<file path="src/rtl/apb_bus_arbiter.sv">
// Two-requester round-robin arbiter driving one APB bus (slaves by PADDR[8]).
// Define APB_ARB_TIMEOUT_EN to build the ACCESS-phase PREADY timeout.
module apb_bus_arbiter #(
    parameter int unsigned TIMEOUT_CYCLES = 16
) (
    input  logic       PCLK,
    input  logic       PRST,
    input  logic       req0_valid,
    input  logic       req0_write,
    input  logic [8:0] req0_addr,
    input  logic [7:0] req0_wdata,
    output logic       req0_ack,
    output logic [7:0] req0_rdata,
    output logic       req0_err,
    input  logic       req1_valid,
    input  logic       req1_write,
    input  logic [8:0] req1_addr,
    input  logic [7:0] req1_wdata,
    output logic       req1_ack,
    output logic [7:0] req1_rdata,
    output logic       req1_err,
    output logic       PSEL1,
    output logic       PSEL2,
    output logic       PENABLE,
    output logic       PWRITE,
    output logic [8:0] PADDR,
    output logic [7:0] PWDATA,
    input  logic       PREADY,
    input  logic [7:0] PRDATA,
    input  logic       PSLVERR,
    output logic       grant,
    output logic       busy
);

    typedef enum logic [1:0] {
        IDLE,
        SETUP,
        ACCESS
    } state_e;

    state_e     state_q;
    logic       last_grant_q;

    logic       elig0;
    logic       elig1;
    logic       pick_d;
    logic       sel_write;
    logic [8:0] sel_addr;
    logic [7:0] sel_wdata;

    logic       done;
    logic [7:0] done_rdata;
    logic       done_err;

`ifdef APB_ARB_TIMEOUT_EN
    localparam logic [7:0] LIMIT = 8'(TIMEOUT_CYCLES - 1);
    logic [7:0] wait_cnt_q;
`endif

    // A requester still showing valid in its own ack cycle is stale.
    always_comb begin
        elig0  = req0_valid & ~req0_ack;
        elig1  = req1_valid & ~req1_ack;
        pick_d = 1'b0;
        if (elig0 && elig1) begin
            pick_d = ~last_grant_q;
        end else if (elig1) begin
            pick_d = 1'b1;
        end
    end

    always_comb begin
        sel_write = pick_d ? req1_write : req0_write;
        sel_addr  = pick_d ? req1_addr  : req0_addr;
        sel_wdata = pick_d ? req1_wdata : req0_wdata;
    end

    always_comb begin
        done       = 1'b0;
        done_rdata = PWRITE ? 8'h00 : PRDATA;
        done_err   = PSLVERR;
        if (state_q == ACCESS) begin
            if (PREADY) begin
                done = 1'b1;
            end
`ifdef APB_ARB_TIMEOUT_EN
            else if (wait_cnt_q == LIMIT) begin
                done       = 1'b1;
                done_rdata = 8'h00;
                done_err   = 1'b1;
            end
`endif
        end
    end

    always_ff @(posedge PCLK) begin
        if (PRST) begin
            state_q      <= IDLE;
            last_grant_q <= 1'b1;
            grant        <= 1'b0;
            busy         <= 1'b0;
            PSEL1        <= 1'b0;
            PSEL2        <= 1'b0;
            PENABLE      <= 1'b0;
            PWRITE       <= 1'b0;
            PADDR        <= '0;
            PWDATA       <= '0;
            req0_ack     <= 1'b0;
            req0_rdata   <= '0;
            req0_err     <= 1'b0;
            req1_ack     <= 1'b0;
            req1_rdata   <= '0;
            req1_err     <= 1'b0;
`ifdef APB_ARB_TIMEOUT_EN
            wait_cnt_q   <= '0;
`endif
        end else begin
            req0_ack <= 1'b0;
            req1_ack <= 1'b0;
            unique case (state_q)
                IDLE: begin
                    if (elig0 || elig1) begin
                        state_q      <= SETUP;
                        grant        <= pick_d;
                        last_grant_q <= pick_d;
                        busy         <= 1'b1;
                        PWRITE       <= sel_write;
                        PADDR        <= sel_addr;
                        PWDATA       <= sel_wdata;
                        PSEL1        <= ~sel_addr[8];
                        PSEL2        <= sel_addr[8];
                    end
                end
                SETUP: begin
                    state_q <= ACCESS;
                    PENABLE <= 1'b1;
`ifdef APB_ARB_TIMEOUT_EN
                    wait_cnt_q <= '0;
`endif
                end
                ACCESS: begin
                    if (done) begin
                        state_q <= IDLE;
                        busy    <= 1'b0;
                        PSEL1   <= 1'b0;
                        PSEL2   <= 1'b0;
                        PENABLE <= 1'b0;
                        if (grant) begin
                            req1_ack   <= 1'b1;
                            req1_rdata <= done_rdata;
                            req1_err   <= done_err;
                        end else begin
                            req0_ack   <= 1'b1;
                            req0_rdata <= done_rdata;
                            req0_err   <= done_err;
                        end
                    end
`ifdef APB_ARB_TIMEOUT_EN
                    else begin
                        wait_cnt_q <= wait_cnt_q + 8'd1;
                    end
`endif
                end
                default: state_q <= IDLE;
            endcase
        end
    end

    a_timeout_range: assert property (@(posedge PCLK)
        (TIMEOUT_CYCLES >= 2) && (TIMEOUT_CYCLES <= 255));

    a_psel_onehot: assert property (@(posedge PCLK)
        !(PSEL1 && PSEL2));

    a_ack_excl: assert property (@(posedge PCLK)
        !(req0_ack && req1_ack));

    a_penable_sel: assert property (@(posedge PCLK)
        PENABLE |-> (PSEL1 || PSEL2));

endmodule

</file>
<file path="config.mk">
export PLATFORM = asap7
export DESIGN_NAME = apb_bus_arbiter
export DESIGN_NICKNAME = d
export VERILOG_FILES = /design/src/rtl/apb_bus_arbiter.sv
export SDC_FILE = /design/constraint.sdc
export NUM_CORES = 1
export LEC_CHECK = 0
export BUFFER_PORTS_ARGS = -buffer_cell BUFx2_ASAP7_75t_R
export CAP_MARGIN = 10
export CORE_ASPECT_RATIO = 0.9
export CORE_UTILIZATION = 54
export CORNER = TC
export CTS_BUF_LIST = BUFx4_ASAP7_75t_R BUFx8_ASAP7_75t_R BUFx16f_ASAP7_75t_R
export DETAILED_ROUTE_END_ITERATION = 10
export GPL_TIMING_DRIVEN = 0
export PLACE_DENSITY = 0.86
export SLEW_MARGIN = 10
export SYNTH_ARGS = -nofsm -noshare
export SYNTH_HDL_FRONTEND = slang
export SYNTH_SLANG_ARGS = --single-unit
export TNS_END_PERCENT = 10
</file>
<file path="constraint.sdc">
# times in ps, capacitances in fF
create_clock -name PCLK -period 610 [get_ports PCLK]
set_input_delay 122 -clock PCLK [delete_from_list [all_inputs] [get_ports PCLK]]
set_output_delay 122 -clock PCLK [all_outputs]
set_load 10 [all_outputs]
</file>
# Yosys cells after proc, flatten, opt, wreduce, memory -nomap -nowiden

Index checks and enable logic that the tools add are counted.

Register bits after elaboration: 46
Word-level logic and storage cells: 62
Bits of input ports: 50

Mux-type cells: 21
Bitwise gates (word level): 9
Reduce and logical (&&, ||, !) cells: 12
Eq/ne operators: 4

Operator list:

| cell                                          | count |
|---|---|
| 2-to-1 mux 8 bit                              | 2 |
| 2-to-1 mux 1 bit                              | 11 |
| 2-to-1 mux 9 bit                              | 1 |
| AND reduction 3 bit                           | 3 |
| one-hot mux 1 bit (2 select lines)            | 4 |
| inverter 1 bit                                | 7 |
| one-hot mux 2 bit (3 select lines)            | 1 |
| AND reduction 2 bit                           | 3 |
| 2-to-1 mux 2 bit                              | 2 |
| != test 2 bit, second input constant          | 2 |
| nonzero test 2 bit                            | 2 |
| OR reduction 3 bit                            | 1 |
| bitwise AND 1 bit                             | 2 |
| == test 2 x 1 -> 1 bit, second input constant | 1 |
| == test 2 bit, second input constant          | 1 |
| zero test 2 bit                               | 1 |
| logical AND 1 bit                             | 1 |
| logical OR 1 bit                              | 1 |

# Logic depth before layout (Yosys ltp)

Gate-level depths: netlist (run 1).

Word-level depth: 8
Depth in mapped cells: 6
Gate-level depth less buffers: 4

# Worst setup path after synthesis (run 1)

Ideal clock, no wire load.

Kind: register -> output
Start point: register req1_ack
End point: output port req1_ack
Data arrival time: 163.7 ps
Path buffers: 2
Path slack: 324.3 ps
Stages on the path, launching flop included: 4
Data required time: 488.0 ps
Path through: DFFHQNx1 -> BUFx3 -> BUFx3 -> INVx1

RTL lines:

| what                     | line | text |
|---|---|---|
| start: declaration       | 19   | `output logic req1_ack,` |
| start signal: assignment | 111  | `req1_ack <= 1'b0;` |
| start signal: assignment | 119  | `req1_ack <= 1'b0;` |
| start signal: assignment | 149  | `req1_ack <= 1'b1;` |

No word-level cell between the ends.

# Worst setup path in the final report (run 1)

Start point: register req1_ack
End point: output port req1_ack

No word-level cell between the ends.

==> metrics, run 1 <==
crit path DAT=239 ps; synth top area cells=DFFHQNx1, OA211x2, AO221x1; Syn Std Cell Area=31.6 µm²; fin area=40.5 µm²; most frequent cells after synthesis=DFFHQNx1, INVx1, OA211x2, NAND2x1, AND3x1; Comb power frac=0.325; PD cells=5630 nW/µm²; CTS tree=built; Die ar.=93.0 µm²; placed cells=388; GPL Wtd Cong=0.533; number of setup violations in the final report=0; number of global-route vias before repair=2,433; Ports=93; Initial Utilization=0.562; Buffers on Ports=91; vias per cell=6.49; RSZ-0062 raised after global routing=false; max_cap viols=0; post-layout min period=361 ps; # Post-CTS Setup Buffers=0; Post-synth ARST share=0; clock share of power=0.223; Tcrit/Tclk final=0.591; ANT nets after route=0; Syn. warnings=1; fin nets=393; Die Wd=10.1 µm; Post-synth top flop=DFFHQNx1; Power Internal=0.150 mW; Total GRT Usage=0.0893; clock transition at the registers of the reported paths=28 ps; Max VDD drop=1.35 mV; Worst Path Required=488 ps; Cells after Synth=245; WS Path Type=flop to output port; Fin Hold WS=75.6 ps; Synth cell types=24; half-perimeter wire length after placement=531 µm; grt total ovfl=0; hold_buf cts=0; worst skew pair latency=57 ps; HP Class=flop to flop; routed wire length per instance=1.71 µm; Max Freq=2.77 GHz; Worst-Margin Slew=69.4 ps; ratio of cells with drive above 1 in the final layout=0.517; worst-case clock buffer depth=2; Antenna diodes=0; First-pass DRT Iterations=4; clk sinks=46; count leader, synth=DFFHQNx1; non-filler cells, final=396; first-pass GRT wire length=1060 µm; crit path max fanout=10; row cnt=26; sequential share of power=0.453; Post-Route WL=678 µm; Iter 0 DRT Violations=88; Rel. slew slack=0.783; DRC Markers=0; total CTS buffers=5; Sw Pwr=0.0781 mW; Fin Clk Skew=3.31 ps; biggest area consumer among synthesized cells=DFFHQNx1; htree depth=2; root buffer cell=BUFx4; pin count of the biggest net entering global routing=15; Sw Share=0.342; syn_area_per_cell=0.129 µm²; fillers=316; post_cts resized=0; run status=completed; die height=9.25 µm; Final Hold Vio Count=0; Synth top area share=0.425; Vias=2,570; core area=56.1 µm²; leakage power=36.3 nW; CP Capture Type=output port; sequential area share after synthesis=0.425; P&R area growth vs syn=28.5%; flop and latch count out of synthesis=46; post-synthesis net count=295; final slew viol count=0; Worst setup SP type=flop; Setup TNS Final=0 ps; Post-DP Area=39.7 µm²
-- final timing paths --
check        startpoint         to  slack (ps)  cells past startpoint
max            req1_ack   req1_ack         249                      4
min reg2reg   PWDATA[0]  PWDATA[0]          76                      2
max reg2reg  state_q[1]   PADDR[2]         381                      5
min           PWDATA[0]  PWDATA[0]          76                      2
-- routing by layer --
metal,routed length [µm],vias to the layer above,GRT usage
M2,234,1251,0.192
M4,83,75,0.0340
M1,-,1029,-
M6,0,0,0
M5,64,0,0.0522
M3,296,215,0.162
M7,0,-,0
-- state kept, by name (all words and copies together) (netlist names) --
signal	count
grant	1
PSEL2	1
state_q	2
last_grant_q	1
req1_rdata	8
busy	1
req0_err	1
PADDR	9
req1_err	1
PWRITE	1
req1_ack	1
PWDATA	8
PENABLE	1
req0_ack	1
req0_rdata	8
PSEL1	1
-- cell type report --
class                      count  area (µm²)  share of cell area
sequential                    46        13.4               0.331
multi-input combinational    130        13.9               0.343
clock buffer                   6       0.685              0.0169
clock inverter                 2       0.146             0.00360
inverter                      48        2.14              0.0529
timing repair buffer          91        6.63               0.164
buffer                        21        2.08              0.0514
tap                           52        1.52              0.0374
-- layout by cell type, fill, tap and decap left out, types with 3 or more instances in the layout --
cell | Yosys | routed
DFFHQNx1 | 46 | 46
NAND2x1 | 22 | 22
INVx2 | 3 | 3
AO21x1 | 3 | 3
BUFx4 | 0 | 5
AND3x1 | 19 | 19
AO221x1 | 18 | 18
OA21x2 | 4 | 4
BUFx3 | 8 | 8
BUFx2 | 7 | 98
INVx1 | 45 | 45
NOR2x1 | 4 | 4
AND2x2 | 11 | 11
OA211x2 | 35 | 35
BUFx6f | 6 | 6
-- power groups by stage --
| stage | clock (mW) | combinational (mW) | sequential, mW |
|---|---|---|---|
| 2_1_floorplan | 0 | 0.0580 | 0.107 |
| 3_3_place_gp | 0 | 0.0738 | 0.107 |
| 3_5_place_dp | 0 | 0.0742 | 0.107 |
| 4_1_cts | 0.0515 | 0.0744 | 0.103 |
| 5_1_grt | 0.0537 | 0.0766 | 0.104 |
| 6_report | 0.0509 | 0.0742 | 0.103 |
-- critical path: stages (launching register included) --
cell      delay, ps
DFFHQNx1         66
BUFx3            34
BUFx3            30
INVx1            11
BUFx2            37
-- cell families after synthesis --
kind of cell / Yosys count / synth area share
simple gates: 63 / 0.179
buf+inv: 69 / 0.134
compound gates: 67 / 0.262
flops: 46 / 0.425
-- through the flow --
stage | power, mW | setup slack (ps) | util
final | 0.228 | 249 | 0.722
after global routing | 0.234 | 241 | 0.722
after CTS | 0.229 | 250 | 0.722
after detailed placement | 0.181 | 314 | 0.708
after global placement | 0.181 | 316 | 0.708
after floorplan | 0.165 | 324 | -
Note: power is estimated with default switching activity, not from simulation.
==> run 2, diff against run 1 <==
- CORE_UTILIZATION: 54 -> 50
- PLACE_DENSITY: 0.86 -> 0.81
- clock period: 610 -> 350 ps (I/O delays scaled with it)
==> metrics, run 2 (same netlist as run 1, synthesis figures left out) <==
run status=completed; hold_buf cts=0; pin count of the biggest net entering global routing=13; M2 global-route usage=0.180; Worst-Margin Slew=69.7 ps; Total GRT Usage=0.0848; max_cap viols=0; crit path cell chain=BUFx3, BUFx3, INVx1, BUFx2; leakage power=36.2 nW; P&R area growth vs syn=28.3%; Vias=2,527; worst skew pair latency=56 ps; core area=60.6 µm²; hold path endpoint=grant; ANT nets after route=0; clock transition at the registers of the reported paths=24 ps; CP dominant cell by count=BUFx3; reg2reg end=PWRITE; First-pass DRT Iterations=6; Worst setup SP type=flop; max reg flops=9; worst-case reg-to-reg path depth=5; half-perimeter wire length after placement=537 µm; Buffers on Ports=91; HP Class=input port to flop; Antenna diodes=0; routed wire length per instance=1.73 µm; Rel. slew slack=0.782; routing usage on M3=0.156; Worst R2R Start=state_q[1]; total chip power=0.391 mW; Sw Share=0.334; gr busiest metal=M2; CTS tree=built; root buffer cell=BUFx4; Post-Route WL=687 µm; vias per cell=6.37; clk sinks=46; Max VDD drop=2.75 mV; Die ar.=98.9 µm²; first-pass GRT wire length=1070 µm; number of global-route vias before repair=2,422; number of setup violations in the final report=0; row cnt=27; Sw Pwr=0.131 mW; Largest Register=PADDR; GPL Wtd Cong=0.559; sequential share of power=0.461; flop2flop setup slack=118 ps; post_cts resized=0; crit path max fanout=10; clock share of power=0.208; worst-case clock buffer depth=2; WS Path Type=flop to output port; CP Capture Type=output port; Die Wd=10.4 µm; Final Hold Vio Count=0; RSZ-0062 raised after global routing=false; htree depth=2; die height=9.54 µm; Hold Path Depth=2; Initial Utilization=0.520; HP Start=PRST; fin nets=393; Max Freq=3.26 GHz; Fin Clk Skew=3.27 ps; Critical-path top delay cell=DFFHQNx1; PD cells=9660 nW/µm²; Comb power frac=0.331; crit path DAT=237 ps; Ports=93; Setup TNS Final=0 ps; most frequent cells in the layout=BUFx2, DFFHQNx1, INVx1, OA211x2, NAND2x1; commonest non-fill, non-tap cell in the layout=BUFx2; Power Internal=0.260 mW; grt total ovfl=0; # Post-CTS Setup Buffers=0; total CTS buffers=5; Iter 0 DRT Violations=87; Tcrit/Tclk final=0.877; Worst Path Required=280 ps; GR Util M4=0.0283; Slowest Stage Delay on Critical Path=65 ps; final slew viol count=0; ratio of cells with drive above 1 in the final layout=0.516; DRC Markers=0; post-layout min period=307 ps
[run 2: per-stage QoR]
step           instances  setup WS (ps)  instance area (µm²)  hold WS (ps)  utilization
5_1_grt              397           36.6                 40.5          26.9        0.668
3_5_place_dp         390            107                 39.8          75.8        0.656
6_report             397           43.1                 40.5          28.1        0.668
4_1_cts              397           44.4                 40.5          27.6        0.668
3_3_place_gp         390            108                 39.8          75.6        0.656
2_1_floorplan        245            116                 31.6          73.6            -
[run 2: worst max-delay path, delay by kind of cell, from the launching register on]
family / cells / cell delay (ps)
buffers and inverters: 4 / 113
DFF: 1 / 65
[run 2: worst max path at each step]
stage / start / endpoint / depth (start not counted)
floorplan: req1_ack / req1_ack / 3
global route: req1_ack / req1_ack / 4
CTS: req1_ack / req1_ack / 4
finish: req1_ack / req1_ack / 4
global placement: PREADY / req1_rdata[5] / 6
detailed placement: PREADY / req1_err / 6
[run 2: layout make-up]
type	instances	area, µm²
timing repair buffer	91	6.63
buffer	21	2.08
clock buffer	7	0.714
sequential	46	13.4
inverter	48	2.14
multi-input combinational	130	13.9
fill	360	20.1
tap	54	1.57
[run 2: layer usage]
metal	vias up	wire length, µm
M7	-	0
M6	0	0
M5	0	71
M4	68	66
M3	201	298
M2	1230	251
M1	1028	-
[run 2: power groups by stage]
stage / clock (mW) / sequential, mW / combinational [mW]
final: 0.0813 / 0.180 / 0.129
after global routing: 0.0864 / 0.181 / 0.134
after CTS: 0.0823 / 0.180 / 0.130
after detailed placement: 0 / 0.187 / 0.129
after global placement: 0 / 0.186 / 0.129
after floorplan: 0 / 0.186 / 0.101
==> run 3, diff against run 2 <==
- CORE_UTILIZATION: 50 -> 45
- GPL_TIMING_DRIVEN: 0 -> default
- PLACE_DENSITY: 0.81 -> 0.77
- clock period: 350 -> 280 ps (I/O delays scaled with it)
==> metrics, run 3 (same netlist as run 1, synthesis figures left out) <==
# Post-CTS Setup Buffers=0; final slew viol count=0; HP Class=input port to flop; reg2reg end=PWDATA[1]; PD cells=12,400 nW/µm²; ratio of cells with drive above 1 in the final layout=0.502; RSZ-0062 raised after global routing=false; multi-input combinational cell area=13.9 µm²; clock share of power=0.225; HP Start=PRST; flop2flop setup slack=50 ps; half-perimeter wire length after placement=512 µm; GPL Wtd Cong=0.553; routed wire length per instance=1.66 µm; Worst Path Required=224 ps; non-filler cells, final=391; Antenna diodes=0; worst-case reg-to-reg path depth=5; routed length on M2=221 µm; Worst setup SP type=flop; Post-Route WL=649 µm; DRC Markers=0; First-pass DRT Iterations=4; Rel. slew slack=0.633; clk sinks=46; max_cap viols=0; Worst R2R Start=state_q[1]; grt total ovfl=0; Setup TNS Final=0 ps; M4 wire len=76 µm; most frequent cells in the layout=BUFx2, DFFHQNx1, INVx1, OA211x2, NAND2x1; root buffer cell=BUFx4; Initial Utilization=0.461; CP Capture Type=output port; core area=68.5 µm²; WS Path Type=flop to output port; row cnt=29; number of global-route vias before repair=2,346; vias per cell=6.41; placed cells=383; first-pass GRT wire length=1020 µm; Final Hold Vio Count=0; clock transition at the registers of the reported paths=26 ps; M3 Wirelength=287 µm; fin nets=382; Iter 0 DRT Violations=70; commonest non-fill, non-tap cell in the layout=BUFx2; Max VDD drop=3.75 mV; Die Wd=10.8 µm; leakage power=34.4 nW; fin area=39.5 µm²; Worst-Margin Slew=117 ps; Post-DP Area=38.7 µm²; Comb power frac=0.315; die height=9.94 µm; Die ar.=108 µm²; Sw Share=0.342; Critical Path End=req1_ack; CTS tree=built; number of setup violations in the final report=0; Tcrit/Tclk final=0.940; post-layout min period=263 ps; worst-case clock buffer depth=2; Sw Pwr=0.167 mW; max reg flops=9; P&R area growth vs syn=25.1%; Ports=93; sequential share of power=0.460; crit path max fanout=7; Power Internal=0.322 mW; worst skew pair latency=57 ps; hold_buf cts=0; area occupied by registers=13.4 µm²; pin count of the biggest net entering global routing=23; total CTS buffers=5; Max Freq=3.80 GHz; total chip power=0.489 mW; Total GRT Usage=0.0739; fillers=397; Vias=2,505; crit path DAT=207 ps; Buffers on Ports=92; post-layout util=0.576; htree depth=2; ANT nets after route=0; Fin Clk Skew=3.35 ps; Setup crit start=req1_ack; post_cts resized=0; run status=completed; Largest Register=PADDR
-- run 3: cell count changes in the layout (fill, tap and decap cells not counted) --
cell and delta:
BUFx2 -6, BUFx4 -2, BUFx8 +1, INVx3 +2, BUFx3 +1, BUFx6f -6
-- run 3: worst max-delay path, stage by stage, from the launching register on --
cell	delay (ps)
DFFHQNx1	68
BUFx3	34
INVx1	11
BUFx2	37
-- run 3: power groups by stage --
stage	Combinational (mW)	Clock, mW	Sequential [mW]
finish	0.154	0.110	0.225
global route	0.160	0.118	0.226
CTS	0.155	0.112	0.225
detailed placement	0.155	0	0.233
global placement	0.154	0	0.233
floorplan	0.126	0	0.232
-- run 3: worst min path at each step --
stage                endpoint  slack (ps)  cells past startpoint
floorplan               PSEL1          71                      2
global placement    PWDATA[6]          76                      2
detailed placement  PWDATA[1]          76                      2
CTS                     grant          18                      2
global route            grant          17                      2
finish                  grant          19                      2
-- run 3: layer usage --
metal	global-route usage	up-vias	share of wire
M1	-	1007	-
M2	0.152	1245	0.34
M3	0.136	182	0.44
M4	0.0319	71	0.12
M5	0.0446	0	0.099
M6	0	0	0
M7	0	-	0
-- run 3: layout make-up --
| class | instances | share of cell area |
|---|---|---|
| Inverter | 48 | 0.0543 |
| Multi-Input combinational cell | 130 | 0.352 |
| Timing Repair Buffer | 101 | 0.190 |
| Clock inverter | 2 | 0.00369 |
| Tap cell | 58 | 0.0428 |
| Clock buffer | 6 | 0.0174 |
| Sequential cell | 46 | 0.340 |
-- run 3: stage by stage --
| step | hold WS [ps] | setup WS (ps) |
|---|---|---|
| 2_1_floorplan | 70.6 | 60.3 |
| 3_3_place_gp | 75.6 | 42.9 |
| 3_5_place_dp | 75.6 | 39.6 |
| 4_1_cts | 18.4 | 15.5 |
| 5_1_grt | 17.3 | 7.98 |
| 6_report | 19.1 | 16.7 |
